The PDK used here is ASAP7 with modified .lib files: the timing, capacitance and power values were changed, while the .lef, .gds and wire RC files are unchanged. All results below are for the modified .lib, and differ from what the original PDK gives.

$ cat src/rtl/calc_pkg.sv
// rtl/calc_pkg.sv - shared codes and FSM encoding for the calculator execution stage
package calc_pkg;

  localparam logic [3:0] DT_UNSIGNED = 4'd0;
  localparam logic [3:0] DT_SIGNED   = 4'd1;

  localparam logic [4:0] OP_ADD = 5'd1;
  localparam logic [4:0] OP_SUB = 5'd2;
  localparam logic [4:0] OP_MUL = 5'd3;
  localparam logic [4:0] OP_DIV = 5'd4;

  typedef enum logic [1:0] {
    IDLE,
    ITER,
    FIN
  } calc_state_t;

  function automatic logic cmd_invalid(input logic [3:0] dt, input logic [4:0] op);
    return (dt > DT_SIGNED) || (op < OP_ADD) || (op > OP_DIV);
  endfunction

endpackage

$ cat src/rtl/calc_seq_muldiv.sv
// rtl/calc_seq_muldiv.sv - W-iteration shift-add multiplier / restoring divider on unsigned magnitudes
module calc_seq_muldiv #(
  parameter int W = 16
) (
  input  logic           clk,
  input  logic           rst,
  input  logic           start,
  input  logic           is_div,
  input  logic [W-1:0]   a,
  input  logic [W-1:0]   b,
  output logic           done,
  output logic [2*W-1:0] acc_next
);

  localparam int CW = $clog2(W);

  // MUL: acc = {partial product, remaining multiplier}; DIV: acc = {remainder, quotient/dividend}
  logic [2*W-1:0] acc;
  logic [W-1:0]   opb;
  logic           div_mode;
  logic           running;
  logic [CW-1:0]  cnt;
  logic [W:0]     add_sum;
  logic [W:0]     trial;
  logic [W:0]     diff;

  // acc_next is the value after the current step, so the caller can take the final
  // step's result on the same edge that done is seen
  always_comb begin
    add_sum = {1'b0, acc[2*W-1:W]} + (acc[0] ? {1'b0, opb} : {(W+1){1'b0}});
    trial   = acc[2*W-1:W-1];
    diff    = trial - {1'b0, opb};
    if (div_mode) begin
      if (!diff[W]) acc_next = {diff[W-1:0], acc[W-2:0], 1'b1};
      else          acc_next = {trial[W-1:0], acc[W-2:0], 1'b0};
    end else begin
      acc_next = {add_sum, acc[W-1:1]};
    end
  end

  assign done = running && (cnt == CW'(W-1));

  always_ff @(posedge clk) begin
    if (rst) begin
      acc      <= '0;
      opb      <= '0;
      div_mode <= 1'b0;
      running  <= 1'b0;
      cnt      <= '0;
    end else if (start) begin
      acc      <= {{W{1'b0}}, a};
      opb      <= b;
      div_mode <= is_div;
      running  <= 1'b1;
      cnt      <= '0;
    end else if (running) begin
      acc <= acc_next;
      cnt <= cnt + 1'b1;
      if (done) running <= 1'b0;
    end
  end

endmodule

$ cat src/rtl/calc_exec.sv
// rtl/calc_exec.sv - calculator execution stage: single-cycle add/sub, sequential signed/unsigned mul/div
module calc_exec
  import calc_pkg::*;
#(
  parameter int W = 16
) (
  input  logic           clk,
  input  logic           rst,
  input  logic           parser_done,
  input  logic [3:0]     dtype,
  input  logic [4:0]     operator,
  input  logic [W-1:0]   src1,
  input  logic [W-1:0]   src2,
  output logic [2*W-1:0] result,
  output logic [W-1:0]   rem,
  output logic           calc_done,
  output logic           calc_err,
  output logic           busy
);

  calc_state_t    state;
  logic           start_ok;
  logic           is_signed;
  logic           is_muldiv;
  logic           bad;
  logic           neg1;
  logic           neg2;
  logic [W-1:0]   mag1;
  logic [W-1:0]   mag2;
  logic [2*W-1:0] ext1;
  logic [2*W-1:0] ext2;
  logic [2*W-1:0] addsub;
  logic           mdu_start;
  logic           mdu_done;
  logic [2*W-1:0] mdu_acc;
  logic           div_r;
  logic           neg_res_r;
  logic           neg_rem_r;
  logic [2*W-1:0] res_mag;
  logic [2*W-1:0] res_final;
  logic [W-1:0]   rem_mag;
  logic [W-1:0]   rem_final;

  always_comb begin
    start_ok  = parser_done && !busy;
    is_signed = (dtype == DT_SIGNED);
    is_muldiv = (operator == OP_MUL) || (operator == OP_DIV);
    bad       = cmd_invalid(dtype, operator) || ((operator == OP_DIV) && (src2 == '0));
    ext1      = is_signed ? {{W{src1[W-1]}}, src1} : {{W{1'b0}}, src1};
    ext2      = is_signed ? {{W{src2[W-1]}}, src2} : {{W{1'b0}}, src2};
    addsub    = (operator == OP_ADD) ? ext1 + ext2 : ext1 - ext2;
    neg1      = is_signed && src1[W-1];
    neg2      = is_signed && src2[W-1];
    // -2^(W-1) maps to magnitude 2^(W-1), which still fits unsigned in W bits
    mag1      = neg1 ? (~src1 + 1'b1) : src1;
    mag2      = neg2 ? (~src2 + 1'b1) : src2;
    mdu_start = start_ok && !bad && is_muldiv;
  end

  calc_seq_muldiv #(.W(W)) u_muldiv (
    .clk      (clk),
    .rst      (rst),
    .start    (mdu_start),
    .is_div   (operator == OP_DIV),
    .a        (mag1),
    .b        (mag2),
    .done     (mdu_done),
    .acc_next (mdu_acc)
  );

  // quotient is negated at 2W width so that -2^(W-1) / -1 stays positive
  always_comb begin
    rem_mag   = mdu_acc[2*W-1:W];
    res_mag   = div_r ? {{W{1'b0}}, mdu_acc[W-1:0]} : mdu_acc;
    res_final = neg_res_r ? (~res_mag + 1'b1) : res_mag;
    rem_final = div_r ? (neg_rem_r ? (~rem_mag + 1'b1) : rem_mag) : '0;
  end

  always_ff @(posedge clk) begin
    if (rst) begin
      state     <= IDLE;
      result    <= '0;
      rem       <= '0;
      calc_done <= 1'b0;
      calc_err  <= 1'b0;
      busy      <= 1'b0;
      div_r     <= 1'b0;
      neg_res_r <= 1'b0;
      neg_rem_r <= 1'b0;
    end else begin
      calc_done <= 1'b0;
      case (state)
        ITER: begin
          if (mdu_done) begin
            result    <= res_final;
            rem       <= rem_final;
            calc_err  <= 1'b0;
            calc_done <= 1'b1;
            busy      <= 1'b0;
            state     <= FIN;
          end
        end
        default: begin
          // FIN accepts a new start exactly like IDLE
          state <= IDLE;
          if (start_ok) begin
            if (bad) begin
              result    <= '0;
              rem       <= '0;
              calc_err  <= 1'b1;
              calc_done <= 1'b1;
            end else if (!is_muldiv) begin
              result    <= addsub;
              rem       <= '0;
              calc_err  <= 1'b0;
              calc_done <= 1'b1;
            end else begin
              div_r     <= (operator == OP_DIV);
              neg_res_r <= neg1 ^ neg2;
              neg_rem_r <= neg1;
              busy      <= 1'b1;
              state     <= ITER;
            end
          end
        end
      endcase
    end
  end

endmodule
$ cat config.mk
export PLATFORM = asap7
export DESIGN_NAME = calc_exec
export DESIGN_NICKNAME = d
export VERILOG_FILES = /design/src/rtl/calc_pkg.sv /design/src/rtl/calc_seq_muldiv.sv /design/src/rtl/calc_exec.sv
export SDC_FILE = /design/constraint.sdc
export NUM_CORES = 1
export LEC_CHECK = 0
export ABC_AREA = 1
export BUFFER_PORTS_ARGS = -buffer_cell BUFx3_ASAP7_75t_R
export CAP_MARGIN = 0
export CORE_ASPECT_RATIO = 1.4
export CORE_MARGIN = 1
export CORE_UTILIZATION = 35
export CORNER = TC
export DETAILED_ROUTE_END_ITERATION = 10
export GPL_TIMING_DRIVEN = 0
export SLEW_MARGIN = 30
export SYNTH_ARGS = -nofsm -noshare
export SYNTH_HDL_FRONTEND = slang
export SYNTH_SLANG_ARGS = --single-unit
export TC_NLDM_LIB_FILES = /design/modified/asap7sc7p5t_AO_RVT_TT_nldm_211120.lib /design/modified/asap7sc7p5t_INVBUF_RVT_TT_nldm_220122.lib /design/modified/asap7sc7p5t_OA_RVT_TT_nldm_211120.lib /design/modified/asap7sc7p5t_SIMPLE_RVT_TT_nldm_211120.lib /design/modified/asap7sc7p5t_SEQ_RVT_TT_nldm_220123.lib
$ cat constraint.sdc
# times in ps, capacitances in fF
create_clock -name clk -period 1360 [get_ports clk]
set_input_delay 136 -clock clk [delete_from_list [all_inputs] [get_ports clk]]
set_output_delay 136 -clock clk [all_outputs]
set_load 2 [all_outputs]
$ cat asap7_excerpts/config.mk
# Some lines of asap7/config.mk
# The design's config.mk overrides what is set with ?=.
export DONT_USE_CELLS          = *x1p*_ASAP7* *xp*_ASAP7*
export DONT_USE_CELLS          += SDF* ICG*
export MIN_ROUTING_LAYER       ?= M2
export MIN_CLK_ROUTING_LAYER   ?= M4
export MAX_ROUTING_LAYER       ?= M7
$ cat asap7_excerpts/tech.lef
# Some lines of asap7/lef/asap7_tech_1x_201209.lef
LAYER M1
  TYPE ROUTING ;
  DIRECTION VERTICAL ;
  PITCH 0.036 ;
  WIDTH 0.018 ;
END M1
LAYER M2
  TYPE ROUTING ;
  DIRECTION HORIZONTAL ;
  WIDTH 0.018 ;
  PITCH 0.045 0.036 ;
END M2
LAYER M3
  TYPE ROUTING ;
  DIRECTION VERTICAL ;
  PITCH 0.036 ;
  WIDTH 0.018 ;
END M3
LAYER M4
  TYPE ROUTING ;
  DIRECTION HORIZONTAL ;
  PITCH 0.048 ;
  WIDTH 0.024 ;
END M4
LAYER M5
  TYPE ROUTING ;
  DIRECTION VERTICAL ;
  PITCH 0.048 ;
  WIDTH 0.024 ;
END M5
LAYER M6
  TYPE ROUTING ;
  DIRECTION HORIZONTAL ;
  PITCH 0.064 ;
  WIDTH 0.032 ;
END M6
LAYER M7
  TYPE ROUTING ;
  DIRECTION VERTICAL ;
  PITCH 0.064 ;
  WIDTH 0.032 ;
  TYPE ROUTING ;
  DIRECTION VERTICAL ;
END M7
# Some lines of asap7/lef/asap7sc7p5t_28_R_1x_220121a.lef
SITE asap7sc7p5t
  CLASS CORE ;
  SIZE 0.054 BY 0.270 ;
END asap7sc7p5t
$ cat asap7_excerpts/setRC.tcl
# Some lines of asap7/setRC.tcl
# kohm/um and fF/um, for estimates until the routed wires are extracted.
set_layer_rc -layer M2 -resistance 4.62311E-02 -capacitance 1.84542E-01
set_layer_rc -layer M3 -resistance 3.63251E-02 -capacitance 1.53955E-01
set_layer_rc -layer M4 -resistance 2.03083E-02 -capacitance 1.89434E-01
set_layer_rc -layer M5 -resistance 1.93005E-02 -capacitance 1.71593E-01
set_layer_rc -layer M6 -resistance 1.18619E-02 -capacitance 1.76146E-01
set_layer_rc -layer M7 -resistance 1.25311E-02 -capacitance 1.47030E-01
set_wire_rc -signal -resistance 3.23151E-02 -capacitance 1.73323E-01
set_wire_rc -clock -resistance 5.13971E-02 -capacitance 1.44549E-01
$ cat asap7_excerpts/modified/cells.lib
/* Modified .lib (not the original ASAP7 values) */
/* An excerpt, not the whole library; the values are the modified ones that the flow read. It holds,
   for a selection of cell families, the type with the most total area after synthesis of the first
   run. Some cells of the worst setup path after synthesis of the first run are included. Delay
   tables are given for some arcs of that path, cut to the rows and columns near its slews and
   loads. Where several tables fit an arc's edges, the slowest sets its delay; tables that set no
   delay on this path are left out. The other tables are samples, cut to their first index points.
   Units and nominal conditions, the same in each file, are given once. Everything else is left out.
   */
/* /design/modified/asap7sc7p5t_AO_RVT_TT_nldm_211120.lib (modified) */
library (asap7sc7p5t_AO_RVT_TT_nldm_211120) {
  delay_model : table_lookup;
  capacitive_load_unit (1,ff);
  leakage_power_unit : "1pW";
  time_unit : "1ps";
  voltage_unit : "1V";
  input_threshold_pct_fall : 50;
  input_threshold_pct_rise : 50;
  nom_voltage : 0.7;
  output_threshold_pct_fall : 50;
  output_threshold_pct_rise : 50;
  slew_lower_threshold_pct_fall : 10;
  slew_lower_threshold_pct_rise : 10;
  slew_upper_threshold_pct_fall : 90;
  slew_upper_threshold_pct_rise : 90;
  lu_table_template (delay_template_7x7_x1) {
    variable_1 : input_net_transition;
    variable_2 : total_output_net_capacitance;
  }
  cell (AO21x1_ASAP7_75t_R) {
    area : 0.08748;
    leakage_power () {
      value : 155.306;
    }
    pin (Y) {
      direction : output;
      function : "(A1 * A2) + (B)";
      max_capacitance : 46.08;
      timing () {
        related_pin : "A1";
        timing_sense : positive_unate;
        timing_type : combinational;
        cell_rise (delay_template_7x7_x1) {
          index_1 ("5, 10");
          index_2 ("0.72, 1.44");
          values ( \
            "22.5502, 26.9762", \
            "24.0486, 28.4725" \
          );
        }
      }
    }
    pin (A1) {
      direction : input;
      capacitance : 0.556025;
      rise_capacitance : 0.556025;
      fall_capacitance : 0.547479;
    }
    pin (A2) {
      direction : input;
      capacitance : 0.57002;
      rise_capacitance : 0.57002;
      fall_capacitance : 0.56961;
    }
    pin (B) {
      direction : input;
      capacitance : 0.570737;
      rise_capacitance : 0.56451;
      fall_capacitance : 0.570737;
    }
  }
}
/* /design/modified/asap7sc7p5t_INVBUF_RVT_TT_nldm_220122.lib (modified) */
library (asap7sc7p5t_INVBUF_RVT_TT_nldm_211120) {
  lu_table_template (delay_template_7x7_x1) {
    variable_1 : input_net_transition;
    variable_2 : total_output_net_capacitance;
  }
  cell (BUFx2_ASAP7_75t_R) {
    area : 0.0729;
    leakage_power () {
      value : 109.141;
    }
    pin (Y) {
      direction : output;
      function : "A";
      max_capacitance : 92.16;
    }
    pin (A) {
      direction : input;
      capacitance : 0.470166;
      rise_capacitance : 0.470166;
      fall_capacitance : 0.470122;
    }
  }
  cell (BUFx3_ASAP7_75t_R) {
    area : 0.08748;
    pin (Y) {
      direction : output;
      function : "A";
      max_capacitance : 92.16;
      timing () {
        related_pin : "A";
        timing_sense : positive_unate;
        timing_type : combinational;
        cell_rise (delay_template_7x7_x1) {
          index_1 ("40, 80");
          index_2 ("5.76, 11.52, 23.04");
          values ( \
            "30.3897, 37.8143, 52.244", \
            "37.1846, 44.6149, 59.0715" \
          );
        }
      }
    }
    pin (A) {
      direction : input;
      capacitance : 0.554039;
      rise_capacitance : 0.554039;
      fall_capacitance : 0.554018;
    }
  }
  cell (INVx1_ASAP7_75t_R) {
    area : 0.04374;
    leakage_power () {
      value : 40.927;
    }
    pin (Y) {
      direction : output;
      function : "!A";
      max_capacitance : 46.08;
      timing () {
        related_pin : "A";
        timing_sense : negative_unate;
        timing_type : combinational;
        cell_rise (delay_template_7x7_x1) {
          index_1 ("5, 10, 20, 40");
          index_2 ("1.44, 2.88");
          values ( \
            "16.6317, 26.3226", \
            "19.6309, 29.2588", \
            "25.8039, 35.7682", \
            "34.9806, 47.719" \
          );
        }
      }
    }
    pin (A) {
      direction : input;
      capacitance : 0.681921;
      rise_capacitance : 0.681921;
      fall_capacitance : 0.681612;
    }
  }
}
/* /design/modified/asap7sc7p5t_OA_RVT_TT_nldm_211120.lib (modified) */
library (asap7sc7p5t_OA_RVT_TT_nldm_211120) {
  lu_table_template (delay_template_7x7_x1) {
    variable_1 : input_net_transition;
    variable_2 : total_output_net_capacitance;
  }
  cell (OAI21x1_ASAP7_75t_R) {
    area : 0.11664;
    leakage_power () {
      value : 190.516;
    }
    pin (Y) {
      direction : output;
      function : "(!A1 * !A2) + (!B)";
      max_capacitance : 46.08;
      timing () {
        related_pin : "A1";
        timing_sense : negative_unate;
        timing_type : combinational;
        cell_rise (delay_template_7x7_x1) {
          index_1 ("40, 80");
          index_2 ("2.88, 5.76");
          values ( \
            "45.1351, 62.1367", \
            "59.5335, 81.1126" \
          );
        }
      }
    }
    pin (A1) {
      direction : input;
      capacitance : 1.24589;
      rise_capacitance : 1.24589;
      fall_capacitance : 1.2287;
    }
    pin (A2) {
      direction : input;
      capacitance : 1.0668;
      rise_capacitance : 1.0668;
      fall_capacitance : 1.06671;
    }
    pin (B) {
      direction : input;
      capacitance : 1.40077;
      rise_capacitance : 1.39838;
      fall_capacitance : 1.40077;
    }
  }
}
/* /design/modified/asap7sc7p5t_SIMPLE_RVT_TT_nldm_211120.lib (modified) */
library (asap7sc7p5t_SIMPLE_RVT_TT_nldm_211120) {
  lu_table_template (delay_template_7x7_x1) {
    variable_1 : input_net_transition;
    variable_2 : total_output_net_capacitance;
  }
  power_lut_template (power_template_7x7_x1) {
    variable_1 : input_transition_time;
    variable_2 : total_output_net_capacitance;
  }
  cell (AND2x2_ASAP7_75t_R) {
    area : 0.08748;
    leakage_power () {
      value : 175.25;
    }
    pin (Y) {
      direction : output;
      function : "(A * B)";
      max_capacitance : 92.16;
      timing () {
        related_pin : "A";
        timing_sense : positive_unate;
        timing_type : combinational;
        cell_rise (delay_template_7x7_x1) {
          index_1 ("5, 10, 20");
          index_2 ("1.44, 2.88, 5.76");
          values ( \
            "21.5838, 25.5638, 32.4787", \
            "22.9292, 26.8972, 33.8388", \
            "25.4934, 29.4546, 36.3784" \
          );
        }
      }
    }
    pin (A) {
      direction : input;
      capacitance : 0.44466;
      rise_capacitance : 0.44466;
      fall_capacitance : 0.432495;
    }
    pin (B) {
      direction : input;
      capacitance : 0.484216;
      rise_capacitance : 0.483943;
      fall_capacitance : 0.484216;
    }
  }
  cell (FAx1_ASAP7_75t_R) {
    area : 0.20412;
    leakage_power () {
      value : 157.02;
    }
    pin (CON) {
      direction : output;
      function : "(!A * !B) + (!A * !CI) + (!B * !CI)";
      max_capacitance : 46.08;
      timing () {
        related_pin : "CI";
        timing_sense : negative_unate;
        timing_type : combinational;
        when : "(A * !B)";
        cell_fall (delay_template_7x7_x1) {
          index_1 ("20, 40, 80");
          index_2 ("0.72, 1.44");
          values ( \
            "26.2506, 32.2467", \
            "33.9738, 41.2537", \
            "44.378, 53.8603" \
          );
        }
      }
    }
    pin (SN) {
      direction : output;
      function : "(A * B * !CI) + (A * !B * CI) + (!A * B * CI) + (!A * !B * !CI)";
      max_capacitance : 46.08;
    }
    pin (A) {
      direction : input;
      capacitance : 1.40676;
      rise_capacitance : 1.40393;
      fall_capacitance : 1.40676;
    }
    pin (B) {
      direction : input;
      capacitance : 1.53747;
      rise_capacitance : 1.53681;
      fall_capacitance : 1.53747;
    }
    pin (CI) {
      direction : input;
      capacitance : 1.15073;
      rise_capacitance : 1.14907;
      fall_capacitance : 1.15073;
    }
  }
  cell (NAND2x1_ASAP7_75t_R) {
    area : 0.08748;
    leakage_power () {
      value : 104.921;
    }
    pin (Y) {
      direction : output;
      function : "(!A) + (!B)";
      max_capacitance : 46.08;
      timing () {
        related_pin : "A";
        timing_sense : negative_unate;
        timing_type : combinational;
        cell_rise (delay_template_7x7_x1) {
          index_1 ("5, 10, 20, 40");
          index_2 ("0.72, 1.44, 2.88");
          values ( \
            "10.6884, 13.7415, 19.6965", \
            "12.4553, 15.6086, 21.5437", \
            "16.2232, 19.3171, 25.3257", \
            "21.9714, 26.0799, 33.1096" \
          );
        }
      }
      internal_power () {
        related_pin : "B";
        rise_power (power_template_7x7_x1) {
          index_1 ("5, 10, 20");
          index_2 ("0.72, 1.44, 2.88");
          values ( \
            "0.236552, 0.245962, 0.253583", \
            "0.227246, 0.234618, 0.243146", \
            "0.21804, 0.223649, 0.232146" \
          );
        }
      }
    }
    pin (A) {
      direction : input;
      capacitance : 0.92087;
      rise_capacitance : 0.92087;
      fall_capacitance : 0.887193;
    }
    pin (B) {
      direction : input;
      capacitance : 0.921008;
      rise_capacitance : 0.919624;
      fall_capacitance : 0.921008;
    }
  }
  cell (NOR2x1_ASAP7_75t_R) {
    area : 0.08748;
    leakage_power () {
      value : 116.529;
    }
    pin (Y) {
      direction : output;
      function : "(!A * !B)";
      max_capacitance : 46.08;
      timing () {
        related_pin : "B";
        timing_sense : negative_unate;
        timing_type : combinational;
        cell_fall (delay_template_7x7_x1) {
          index_1 ("5, 10, 20, 40, 80");
          index_2 ("1.44, 2.88, 5.76");
          values ( \
            "9.13919, 13.5294, 22.1507", \
            "10.6184, 15.1292, 23.7164", \
            "13.6474, 18.2776, 26.9551", \
            "18.0084, 24.108, 33.4823", \
            "23.8837, 32.296, 44.8064" \
          );
        }
      }
      internal_power () {
        related_pin : "B";
        rise_power (power_template_7x7_x1) {
          index_1 ("5, 10");
          index_2 ("0.72, 1.44");
          values ( \
            "0.161938, 0.165111", \
            "0.156803, 0.161687" \
          );
        }
      }
    }
    pin (A) {
      direction : input;
      capacitance : 0.811102;
      rise_capacitance : 0.780632;
      fall_capacitance : 0.811102;
    }
    pin (B) {
      direction : input;
      capacitance : 0.823916;
      rise_capacitance : 0.823916;
      fall_capacitance : 0.821915;
    }
  }
  cell (OR3x1_ASAP7_75t_R) {
    area : 0.08748;
    leakage_power () {
      value : 96.8108;
    }
    pin (Y) {
      direction : output;
      function : "(A) + (B) + (C)";
      max_capacitance : 46.08;
      timing () {
        related_pin : "A";
        timing_sense : positive_unate;
        timing_type : combinational;
        cell_rise (delay_template_7x7_x1) {
          index_1 ("5, 10");
          index_2 ("0.72, 1.44, 2.88");
          values ( \
            "14.236, 17.5105, 23.7333", \
            "16.029, 19.2973, 25.53" \
          );
        }
      }
    }
    pin (A) {
      direction : input;
      capacitance : 0.473207;
      rise_capacitance : 0.473207;
      fall_capacitance : 0.47153;
    }
    pin (B) {
      direction : input;
      capacitance : 0.44245;
      rise_capacitance : 0.433394;
      fall_capacitance : 0.44245;
    }
    pin (C) {
      direction : input;
      capacitance : 0.442678;
      rise_capacitance : 0.432778;
      fall_capacitance : 0.442678;
    }
  }
  cell (XOR2x2_ASAP7_75t_R) {
    area : 0.16038;
    leakage_power () {
      value : 335.013;
    }
    pin (Y) {
      direction : output;
      function : "(A * !B) + (!A * B)";
      max_capacitance : 92.16;
      timing () {
        related_pin : "A";
        timing_sense : negative_unate;
        timing_type : combinational;
        when : "B";
        cell_rise (delay_template_7x7_x1) {
          index_1 ("5, 10, 20, 40");
          index_2 ("1.44, 2.88, 5.76");
          values ( \
            "41.173, 46.052, 54.395", \
            "43.2616, 48.1318, 56.4794", \
            "47.4292, 52.2476, 60.5807", \
            "54.0614, 58.9279, 67.2672" \
          );
        }
      }
    }
    pin (A) {
      direction : input;
      capacitance : 0.663003;
      rise_capacitance : 0.604186;
      fall_capacitance : 0.663003;
    }
    pin (B) {
      direction : input;
      capacitance : 0.699862;
      rise_capacitance : 0.699862;
      fall_capacitance : 0.694323;
    }
  }
}
/* /design/modified/asap7sc7p5t_SEQ_RVT_TT_nldm_220123.lib (modified) */
library (asap7sc7p5t_SEQ_RVT_TT_nldm_220123) {
  lu_table_template (delay_template_7x7) {
    variable_1 : input_net_transition;
    variable_2 : total_output_net_capacitance;
  }
  power_lut_template (passive_power_template_7x1) {
    variable_1 : input_transition_time;
  }
  cell (DFFHQNx1_ASAP7_75t_R) {
    area : 0.2916;
    leakage_power () {
      value : 186.087;
    }
    pin (QN) {
      direction : output;
      function : "IQN";
      max_capacitance : 46.08;
      timing () {
        related_pin : "CLK";
        timing_sense : non_unate;
        timing_type : rising_edge;
        cell_rise (delay_template_7x7) {
          index_1 ("5, 10, 20");
          index_2 ("0.72, 1.44, 2.88");
          values ( \
            "52.9807, 58.4871, 67.4552", \
            "54.9308, 60.4434, 69.4134", \
            "58.6126, 64.1268, 73.0959" \
          );
        }
      }
    }
    pin (CLK) {
      direction : input;
      capacitance : 0.41302;
      rise_capacitance : 0.412786;
      fall_capacitance : 0.41302;
      internal_power () {
        when : "(!D * !QN)";
        fall_power (passive_power_template_7x1) {
          index_1 ("5, 10, 20");
          values ( \
            "0.539407, 0.536181, 0.530636" \
          );
        }
      }
    }
    pin (D) {
      direction : input;
      capacitance : 0.486175;
      rise_capacitance : 0.486175;
      fall_capacitance : 0.483464;
    }
    ff (IQN,IQNN) {
      clocked_on : "CLK";
      next_state : "!D";
    }
  }
}
Results with the modified .lib:
==> Use of the excerpt's cells after synthesis of the first run <==
{ "synth_cells_by_type": {"columns": ["lib_cell", "count", "area_um2"], "rows": [
  ["NOR2x1", 551, 48.201],
  ["DFFHQNx1", 110, 32.076],
  ["NAND2x1", 134, 11.722],
  ["AO21x1", 120, 10.498],
  ["XOR2x2", 60, 9.623],
  ["AND2x2", 107, 9.360],
  ["INVx1", 213, 9.317],
  ["BUFx2", 52, 3.791],
  ["OR3x1", 33, 2.887],
  ["OAI21x1", 22, 2.566],
  ["FAx1", 3, 0.612],
  ["BUFx3", 3, 0.262],
  ["other types (28)", 382, 51.992],
  ["total", 1790, 192.908]
]} }

==> Worst setup path after synthesis of the first run, arc by arc <==
OpenSTA, ideal clock, no wires.
{ "synth_launch": {"path_type": "input -> register", "input_arrival_ps": 136.0} }
{ "synth_arcs": {"columns": ["lib_cell", "arc", "edge_in_out", "input_transition_ps", "output_load_fF", "arc_delay_ps", "out_arrival_ps"], "rows": [
  ["INVx2", "A->Y", "rise->fall", 0.0, 2.13, 8.8, 144.8],
  ["NAND2x1", "A->Y", "fall->rise", 12.7, 1.43, 16.6, 161.4],
  ["NOR2x1", "B->Y", "rise->fall", 20.5, 1.58, 14.2, 175.6],
  ["NAND2x1", "B->Y", "fall->rise", 14.8, 1.43, 15.3, 190.9],
  ["NOR2x1", "B->Y", "rise->fall", 20.4, 1.58, 14.2, 205.1],
  ["NAND2x1", "B->Y", "fall->rise", 14.8, 1.43, 15.3, 220.4],
  ["NOR2x1", "B->Y", "rise->fall", 20.4, 3.64, 20.7, 241.1],
  ["NAND2x1", "B->Y", "fall->rise", 27.2, 1.65, 20.4, 261.5],
  ["NOR2x1", "B->Y", "rise->fall", 27.9, 1.47, 15.5, 276.9],
  ["XOR2x2", "A->Y", "fall->rise", 15.9, 1.38, 45.5, 322.5],
  ["NOR2x1", "B->Y", "rise->fall", 16.0, 1.89, 13.8, 336.3],
  ["NOR3x1", "A->Y", "fall->rise", 21.5, 2.03, 17.6, 353.9],
  ["NOR2x1", "A->Y", "rise->fall", 25.1, 1.60, 17.0, 370.9],
  ["INVx1", "A->Y", "fall->rise", 18.0, 2.65, 32.9, 403.8],
  ["NOR2x1", "B->Y", "rise->fall", 45.5, 1.77, 20.3, 424.1],
  ["NAND2x1", "A->Y", "fall->rise", 21.3, 0.78, 16.9, 440.9],
  ["NOR2x1", "A->Y", "rise->fall", 17.0, 1.85, 15.4, 456.3],
  ["NOR2x1", "A->Y", "fall->rise", 17.7, 0.82, 12.3, 468.6],
  ["NOR2x1", "B->Y", "rise->fall", 14.0, 2.26, 14.4, 483.1],
  ["OAI22x1", "A1->Y", "fall->rise", 22.4, 1.15, 24.2, 507.2],
  ["FAx1", "CI->CON", "rise->fall", 37.1, 1.23, 37.9, 545.1],
  ["OAI21x1", "A1->Y", "fall->rise", 46.3, 4.46, 57.1, 602.2],
  ["BUFx3", "A->Y", "rise->rise", 76.7, 8.02, 39.5, 641.8],
  ["NOR2x1", "A->Y", "rise->fall", 27.3, 0.82, 14.5, 656.2],
  ["NOR2x1", "B->Y", "fall->rise", 14.1, 0.49, 8.9, 665.2]
]} }
{ "synth_path_end": {"arrival_ps": 665.2, "required_ps": 1337.4, "path_slack_ps": 672.2} }

Results with the modified .lib:
==> impl_metrics.json, run 1 <==
{
  "outcome": "completed",
  "cts_tree": "done",
  "yosysWarnings": 1,
  "die-area_um2": 650,
  "peakVddDrop_mv": 0.485,
  "path_buf_inv": 4,
  "p_per_area_mw_per_mm2": 1040,
  "critical-path-max-stage-delay_ps": 73,
  "synth.distinct_cells": 40,
  "core_area_um2": 544,
  "power_mw": 0.219,
  "syn-num-nets": 1837,
  "r2r_start": "u_muldiv.opb[1]$_SDFFE_PP0P_",
  "drt_iter0_drc": 142,
  "setup_viol": 0,
  "layout_commonest_cell": "NOR2x1",
  "syn_to_final_growth_pct": 9.24,
  "clk_latency_ps": 54,
  "rows": 102,
  "path_common_cell": "NOR2x1",
  "min_path_type": "flip-flop to flip-flop",
  "post-route-period-util_pct": 53.9,
  "clock_path_buffers": 2,
  "crit_fanout": 10,
  "placed_area_um2": 207,
  "critPathArrivalTime_ps": 774,
  "syn_inst": 1790,
  "multi_input_area_um2": 145,
  "numCtsBuffers": 9,
  "m4WireLength_um": 203,
  "cp-start-kind": "input port",
  "num_vias": 13900,
  "design_area_um2": 211,
  "mostFrequentLayoutCells": "551 x NOR2x1, 213 x INVx1, 134 x NAND2x1",
  "slew_violations": 0,
  "max_freq_mhz": 1360,
  "rsz0062_at_grt": "false",
  "start_util_pct": 35.4,
  "cts_sinks": 110,
  "dpl_worst_slack_ps": 564,
  "final_nets": 1941,
  "cts_resized": 0,
  "grtUsageTotal_pct": 8.75,
  "rrSetupSlack_ps": 708,
  "worst_ep_required_time_ps": 1400,
  "crit_path_end_kind": "flip-flop",
  "routed-wl-m3_um": 2690,
  "hp-start": "u_muldiv.cnt[1]$_SDFFE_PP0P_",
  "ff2ff_path_depth": 25,
  "p_leak_nw": 230,
  "worstSetupPathType": "input port to flip-flop",
  "hold_end": "u_muldiv.cnt[1]$_SDFFE_PP0P_",
  "cts_root_buf": "BUFx8",
  "grt_max_degree": 21,
  "drt-m2-wl_um": 1700,
  "maxCapViolCount": 0,
  "worst_slew_pin_slew_ps": 189,
  "cts_hold_buf": 0,
  "min_path_cells": 1,
  "clock_skew_ps": 3.59,
  "crit_slowest_cell": "OAI21x1",
  "regArea_um2": 32.1,
  "syn-cell-area_um2": 193,
  "fin_ws_ps": 626,
  "ios": 95,
  "postCtsSetupBuffers": 0,
  "dp_hpwl_um": 4100,
  "route.detailed.drc": 0,
  "synth.avg_cell_area_um2": 0.108,
  "wl_per_cell_um": 2.23,
  "vias_per_cell": 6.62,
  "die_y_um": 29.8,
  "gp_congestion": 0.605,
  "timing.setup.tns_ps": 0,
  "drt_wl_total_um": 4690,
  "globalRoute.totalOverflow": 0,
  "ant_nets": 0,
  "grt_pass1_vias": 13300,
  "drive_gt1_share_pct": 22.7,
  "fill_cells": 2831,
  "yosysSeqAreaShare_pct": 16.6,
  "num_antenna_cells": 0,
  "port-buffer-count": 93,
  "drt_pass1_iterations": 3,
  "ys_ff_latch": 110,
  "h-tree-depth": 3,
  "hold_viol": 0,
  "fp.dieW_um": 21.8,
  "fin_crit_ps": 734,
  "slew_headroom_pct": 40.9,
  "worstReg2RegEnd": "result[23]$_SDFFE_PP0P_",
  "clk_pin_slew_ps": 19,
  "grt_pass1_wl_um": 7150,
  "worst_path_dominant_cell_family": "simple AND/OR/NAND/NOR gates"
}
-- worst max path at each step --
stage	from	to	slack (ps)	cells after the start
2_1_floorplan	src2[2]	result[17]$_SDFFE_PP0P_	672	25
3_3_place_gp	src2[0]	result[17]$_SDFFE_PP0P_	568	26
3_5_place_dp	src2[0]	result[30]$_SDFFE_PP0P_	564	27
4_1_cts	src2[0]	result[30]$_SDFFE_PP0P_	629	27
5_1_grt	src2[0]	result[17]$_SDFFE_PP0P_	599	27
6_report	src2[2]	result[17]$_SDFFE_PP0P_	626	27
-- worst reg2reg max path, delay by kind of cell (launching register included) --
| kind | cells | stage delay, ps |
|---|---|---|
| flip-flops | 1 | 75 |
| buffers and inverters | 3 | 129 |
| adder cells (fa/ha/maj) | 1 | 38 |
| AND/OR/NAND/NOR | 20 | 374 |
| AO/OA/AOI/OAI | 1 | 24 |
-- sequential cells by signal (all words and copies together) (netlist names), 2 cells and up --
signal        cells
result           32
u_muldiv.acc     32
rem              16
u_muldiv.opb     16
u_muldiv.cnt      4
state             2
-- layout make-up --
class | count | area share, %
Clock inverter | 4 | 0.408
Sequential cell | 110 | 15.2
Multi-Input combinational cell | 1389 | 69.0
Inverter | 227 | 4.86
Clock buffer | 12 | 1.37
Tap cell | 204 | 2.82
Timing Repair Buffer | 93 | 3.86
Buffer | 64 | 2.45
-- cells by family (layout without fill, tap and decap cells) --
logic type | Yosys count | after routing | share of synthesized area (%)
compound gates | 261 | 261 | 14.7
xor+xnor | 75 | 75 | 6.24
fa+ha+maj | 6 | 6 | 0.522
buf+inv | 291 | 400 | 7.98
flops | 110 | 110 | 16.6
simple gates | 1047 | 1047 | 53.9
-- per-layer routing --
metal  track usage [%]  vias to the layer above  part of all wire, %
M7                   0                        -                    0
M6                   0                        0                    0
M5                1.82                        0                  2.1
M4                1.11                       70                  4.3
M3                21.2                      469                   57
M2                17.5                     7579                   36
M1                   -                     5807                    -
-- through the flow --
step,util (%),cells,hold WS [ps]
CTS,38.7,2103,72.4
detailed placement,38.0,2087,72.4
floorplan,-,1790,67.8
finish,38.7,2103,71.6
global placement,38.0,2087,70.1
global route,38.7,2103,75.1
-- synthesized netlist by cell type --
master / number / area, um2
NOR2x1: 551 / 48.2
INVx1: 213 / 9.32
NAND2x1: 134 / 11.7
NOR3x1: 129 / 20.7
AO21x1: 120 / 10.5
DFFHQNx1: 110 / 32.1
AND2x2: 107 / 9.36
AOI21x1: 60 / 7.00
XOR2x2: 60 / 9.62
BUFx2: 52 / 3.79
AND3x1: 42 / 3.67
OR3x1: 33 / 2.89
AOI211x1: 25 / 4.37
OA21x2: 22 / 2.25
OAI21x1: 22 / 2.57
NOR2x2: 19 / 2.77
XNOR2x2: 14 / 2.25
NAND3x1: 11 / 1.76
INVx2: 8 / 0.467
AOI22x1: 6 / 0.875
OR2x2: 6 / 0.525
INVx3: 5 / 0.365
NAND2x2: 5 / 0.729
AND4x1: 3 / 0.306
BUFx3: 3 / 0.262
BUFx4f: 3 / 0.350
BUFx6f: 3 / 0.437
FAx1: 3 / 0.612
MAJx2: 3 / 0.394
NOR3x2: 3 / 0.875
OA211x2: 3 / 0.350
AND2x4: 2 / 0.292
AO22x1: 2 / 0.262
BUFx4: 2 / 0.204
BUFx5: 1 / 0.117
INVx4: 1 / 0.0875
OAI22x1: 1 / 0.146
OR2x6: 1 / 0.175
OR4x1: 1 / 0.102
XNOR2x1: 1 / 0.175
-- power breakdown --
| group | switching [mW] | total (mW) | internal, mW | leakage [nW] |
|---|---|---|---|---|
| clock network | 0.0357 | 0.0832 | 0.0474 | 3.88 |
| logic | 0.0251 | 0.0437 | 0.0184 | 206 |
| registers | 0.000891 | 0.0920 | 0.0911 | 19.6 |
| total | 0.0617 | 0.219 | 0.157 | 230 |
(Power assumes the default switching activity.)
==> inputs of run 2 (changes only) <==
==> constraint.sdc (replaced) <==
# times in ps, capacitances in fF
create_clock -name clk -period 620 [get_ports clk]
set_input_delay 62 -clock clk [delete_from_list [all_inputs] [get_ports clk]]
set_output_delay 62 -clock clk [all_outputs]
set_load 2 [all_outputs]
Results with the modified .lib:
==> impl_metrics.json, run 2 (same netlist as run 1, synthesis figures left out) <==
{
  "syn_to_final_growth_pct": 11.7,
  "drt_iter0_drc": 127,
  "grt_pass1_vias": 13300,
  "die-area_um2": 650,
  "numCtsBuffers": 9,
  "layout_commonest_cell": "NOR2x1",
  "grt_pass1_wl_um": 7170,
  "drt-m2-wl_um": 1710,
  "utilization_pct": 39.6,
  "sw_frac_of_total_pct": 28.3,
  "cp-start-kind": "flip-flop",
  "route.detailed.drc": 0,
  "stdcell_count": 2143,
  "num_vias": 14100,
  "grtUsageTotal_pct": 8.78,
  "dp_hpwl_um": 4100,
  "p_leak_nw": 238,
  "rsz0062_at_grt": "true",
  "drt_wl_total_um": 4740,
  "p_clk_share_pct": 37.9,
  "start_util_pct": 35.4,
  "maxCapViolCount": 0,
  "slew_violations": 0,
  "dpl_worst_slack_ps": -102,
  "power_mw": 0.483,
  "worst_slew_pin_slew_ps": 188,
  "wl_per_cell_um": 2.21,
  "fin_ws_ps": 16.3,
  "clk_pin_slew_ps": 19,
  "cts_tree": "done",
  "grt_max_degree": 21,
  "outcome": "completed",
  "num_antenna_cells": 0,
  "peakVddDrop_mv": 1.11,
  "hold_viol": 0,
  "gp_congestion": 0.605,
  "fp.dieW_um": 21.8,
  "clock_path_buffers": 2,
  "worstSetupPathType": "flip-flop to flip-flop",
  "globalRoute.totalOverflow": 0,
  "placed_area_um2": 207,
  "mostFrequentLayoutCells": "540 x NOR2x1, 207 x INVx1, 133 x NAND2x1",
  "cts_root_buf": "BUFx8",
  "drive_gt1_share_pct": 25.3,
  "max_freq_mhz": 1660,
  "p_sw_mw": 0.137,
  "crit_fanout": 7,
  "crit_path_end_kind": "flip-flop",
  "final_nets": 1981,
  "ios": 95,
  "design_area_um2": 216,
  "p_seq_share_pct": 41.8,
  "port-buffer-count": 93,
  "combPwrFrac_pct": 20.4,
  "m4WireLength_um": 201,
  "top_regs": "result (32), u_muldiv.acc (32)",
  "intPower_mw": 0.346,
  "vias_per_cell": 6.57,
  "post-route-period-util_pct": 97.4,
  "min_path_type": "input port to flip-flop",
  "h-tree-depth": 3,
  "routed-wl-m3_um": 2730,
  "worst_ep_required_time_ps": 661,
  "p_per_area_mw_per_mm2": 2240,
  "critPathArrivalTime_ps": 645,
  "clk_latency_ps": 55,
  "setup_viol": 0,
  "fill_cells": 2831,
  "drt_pass1_iterations": 3,
  "fin_crit_ps": 604,
  "ant_nets": 0,
  "core_area_um2": 544,
  "clock_skew_ps": 4.00,
  "rows": 102,
  "slew_headroom_pct": 41.4,
  "placed_cells_incl_taps": 2087,
  "cts_sinks": 110,
  "die_y_um": 29.8
}
==> run 2: cell count changes in the layout (fill, tap and decap cells not counted), sizes merged <==
cell	delta
BUF	+40
==> run 2: final cells by class <==
| type | instances | area [um2] | area share (%) |
|---|---|---|---|
| repair buffers | 133 | 11.9 | 5.53 |
| multi-input cells | 1389 | 146 | 67.9 |
| flip-flops and latches | 110 | 32.1 | 14.9 |
| plain buffers | 64 | 5.21 | 2.42 |
| clock inverters | 4 | 0.860 | 0.399 |
| well taps | 204 | 5.95 | 2.76 |
| clock buffers | 12 | 2.89 | 1.34 |
| inverters | 227 | 10.3 | 4.80 |
==> run 2: worst paths after layout <==
kind | from | end | slack, ps | cells after the start
worst max register to register | u_muldiv.acc[15]$_SDFFE_PP0P_ | rem[6]$_SDFFE_PP0P_ | 16 | 25
worst max-delay path | u_muldiv.acc[15]$_SDFFE_PP0P_ | rem[6]$_SDFFE_PP0P_ | 16 | 25
worst min-delay path | src1[0] | u_muldiv.acc[0]$_SDFFE_PP0P_ | 55 | 4
worst min register to register | u_muldiv.cnt[1]$_SDFFE_PP0P_ | u_muldiv.cnt[1]$_SDFFE_PP0P_ | 72 | 1
==> run 2: worst max-delay path, cell delays in order, from the launching register on <==
cell      delay (ps)
DFFHQNx1          69
INVx2             24
NOR2x1            20
FAx1              31
INVx1             42
NOR3x1            24
NOR2x1            18
NOR2x1            12
NOR2x1            20
NOR2x2            23
NOR2x2            18
NOR2x2            17
NOR2x2            26
BUFx6f            22
NOR2x1             9
NOR3x1            21
NOR2x2            23
BUFx3             23
NAND2x1           14
NOR2x1            18
NAND2x1           22
AO21x1            36
NOR2x1            13
NOR2x1            11
AOI21x1           17
NOR2x1            10
==> run 2: timing repair <==
item	CTS	global route
setup buffers	6	34
endpoints found under the setup margin	24	23
pin swaps	2	18
hold buffers	0	0
gates resized for setup	3	19
gates cloned	0	0
==> run 2: metal layers <==
| metal | track usage [%] | part of all wire [%] | vias up |
|---|---|---|---|
| M1 | - | - | 5886 |
| M2 | 17.6 | 36 | 7696 |
| M3 | 21.3 | 58 | 432 |
| M4 | 1.11 | 4.2 | 69 |
| M5 | 1.82 | 2.0 | 0 |
| M6 | 0 | 0 | 0 |
| M7 | 0 | 0 | - |
==> run 2: power groups by stage <==
stage                     clock network, mW  registers, mW  logic, mW
final                                 0.183          0.202     0.0985
after global routing                  0.190          0.202      0.104
after CTS                             0.185          0.202     0.0971
after detailed placement                  0          0.210     0.0964
after global placement                    0          0.210     0.0960
after floorplan                           0          0.209     0.0708
==> run 2: stage by stage <==
step           setup TNS [ps]  hold WS (ps)
2_1_floorplan               0          67.8
3_3_place_gp            -1497          70.1
3_5_place_dp            -1597          72.4
4_1_cts                     0          51.2
5_1_grt                 -36.4          52.5
6_report                    0          55.3
==> inputs of run 3 (changes only) <==
--- a/config.mk
+++ b/config.mk
@@ -14,6 +14,7 @@
 export CORNER = TC
 export DETAILED_ROUTE_END_ITERATION = 10
 export GPL_TIMING_DRIVEN = 0
+export PLACE_DENSITY = 0.61
 export SLEW_MARGIN = 30
 export SYNTH_ARGS = -nofsm -noshare
 export SYNTH_HDL_FRONTEND = slang
Results with the modified .lib:
==> impl_metrics.json, run 3 (same netlist as run 1, synthesis figures left out) <==
{
  "num_vias": 14100,
  "p_clk_share_pct": 31.3,
  "combPwrFrac_pct": 23.2,
  "cp-start-kind": "input port",
  "clk_latency_ps": 57,
  "crit_path_end_kind": "flip-flop",
  "slew_headroom_pct": 39.5,
  "ant_nets": 0,
  "grt_pass1_wl_um": 7220,
  "post-route-period-util_pct": 98.0,
  "clock_skew_ps": 5.49,
  "globalRoute.totalOverflow": 0,
  "utilization_pct": 39.6,
  "syn_to_final_growth_pct": 11.7,
  "top_regs": "result (32), u_muldiv.acc (32)",
  "drt_wl_total_um": 4760,
  "maxCapViolCount": 0,
  "fin_crit_ps": 607,
  "stdcell_count": 2151,
  "grt.busiest_layer": "M3",
  "fill_cells": 2829,
  "die-area_um2": 650,
  "final_nets": 1989,
  "layout_commonest_cell": "NOR2x1",
  "setup_viol": 0,
  "p_seq_share_pct": 45.5,
  "core_area_um2": 544,
  "slew_violations": 0,
  "hold_viol": 0,
  "use_m2_pct": 17.1,
  "h-tree-depth": 3,
  "holdWs_ps": 55.4,
  "route.detailed.drc": 0,
  "num_antenna_cells": 0,
  "cts_root_buf": "BUFx8",
  "fp.dieW_um": 21.8,
  "rsz0062_at_grt": "true",
  "clk_pin_slew_ps": 23,
  "start_util_pct": 35.4,
  "max_freq_mhz": 1650,
  "grt_max_degree": 22,
  "worst_ep_required_time_ps": 669,
  "die_y_um": 29.8,
  "outcome": "completed",
  "worst_slew_pin_slew_ps": 193,
  "p_per_area_mw_per_mm2": 2060,
  "port-buffer-count": 93,
  "cts_sinks": 110,
  "placed_area_um2": 207,
  "p_sw_mw": 0.140,
  "placed_cells_incl_taps": 2087,
  "design_area_um2": 215,
  "drt_iter0_drc": 133,
  "clock_path_buffers": 2,
  "critPathArrivalTime_ps": 657,
  "drive_gt1_share_pct": 25.7,
  "mostFrequentLayoutCells": "540 x NOR2x1, 209 x INVx1, 139 x BUFx3",
  "vias_per_cell": 6.58,
  "dp_hpwl_um": 4090,
  "grt_use_m4_pct": 1.33,
  "power_mw": 0.443,
  "min_path_type": "input port to flip-flop",
  "p_leak_nw": 237,
  "grt_pass1_vias": 13700,
  "gp_congestion": 0.618,
  "wl_per_cell_um": 2.21,
  "crit_fanout": 5,
  "rows": 102,
  "drt_pass1_iterations": 4,
  "numCtsBuffers": 9,
  "intPower_mw": 0.302,
  "cts_tree": "done",
  "peakVddDrop_mv": 0.936,
  "grt_use_m3_pct": 21.5,
  "worstSetupPathType": "input port to flip-flop",
  "sw_frac_of_total_pct": 31.7,
  "grtUsageTotal_pct": 8.81,
  "ios": 95
}
## run 3: cell count changes in the layout (fill, tap and decap cells not counted), moves of 2 or more
cell	before	now
NAND2x1	133	131
INVx2	14	11
NAND2x2	6	8
BUFx24	3	0
INVx1	207	209
INVx4	2	6
BUFx3	131	139
## run 3: worst paths after layout
check                                     start                      endpoint  slack (ps)  cells after the start
hold / removal                              rst  u_muldiv.cnt[2]$_SDFFE_PP0P_          55                      3
hold reg to reg    u_muldiv.cnt[1]$_SDFFE_PP0P_  u_muldiv.cnt[1]$_SDFFE_PP0P_          71                      1
setup reg to reg  u_muldiv.acc[15]$_SDFFE_PP0P_       result[27]$_SDFFE_PP0P_          19                     26
setup / recovery                        src2[2]       result[16]$_SDFFE_PP0P_          13                     25
## run 3: routing by layer
metal  wire [um]  share of wire [%]
M2          1670                 35
M3          2750                 58
M4           229                4.8
M5           113                2.4
M6             0                  0
M7             0                  0
## run 3: layout make-up
type | instances | area, um2 | share of cell area [%]
Clock inverter | 7 | 1.33 | 0.616
Sequential cell | 110 | 32.1 | 14.9
Tap cell | 204 | 5.95 | 2.76
Timing Repair Buffer | 141 | 12.6 | 5.85
Multi-Input combinational cell | 1389 | 146 | 67.9
Buffer | 64 | 5.21 | 2.42
Clock buffer | 9 | 1.57 | 0.731
Inverter | 227 | 10.3 | 4.80
## run 3: worst max-delay path: stages
cell,delay [ps]
BUFx4f,16
INVx4,15
NAND2x2,10
NOR2x1,13
NAND2x1,14
NOR2x1,14
NAND2x1,17
NOR2x2,19
AND3x1,37
NOR2x1,12
NOR2x1,16
NOR2x1,16
OR2x2,30
NAND2x1,17
NAND2x1,27
NOR3x1,22
NAND2x1,13
NAND2x1,20
NOR2x1,15
NOR2x1,16
OAI22x1,27
FAx1,111
AND2x2,50
AOI211x1,25
NOR2x1,14
## run 3: per-stage QoR
step | worst slack, ps | setup TNS (ps)
floorplan | 6.18 | 0
global placement | -113 | -1739
CTS | 1.36 | 0
finish | 12.5 | 0
global route | -5.56 | -17.9
detailed placement | -119 | -1896
## run 3: what timing repair did
action                                  in CTS  in global routing
setup buffers                               24                 24
resized for setup                           15                 13
gates cloned                                 0                  0
hold buffers                                 0                  0
pin swaps                                   23                 25
endpoints found under the setup margin      24                 16
hold endpoints to repair                     0                  0
## run 3: power by group through the flow
stage | combinational [mW] | sequential, mW | clock [mW]
global route | 0.108 | 0.202 | 0.146
floorplan | 0.0708 | 0.209 | 0
CTS | 0.102 | 0.202 | 0.141
finish | 0.103 | 0.202 | 0.139
global placement | 0.0960 | 0.210 | 0
detailed placement | 0.0967 | 0.210 | 0
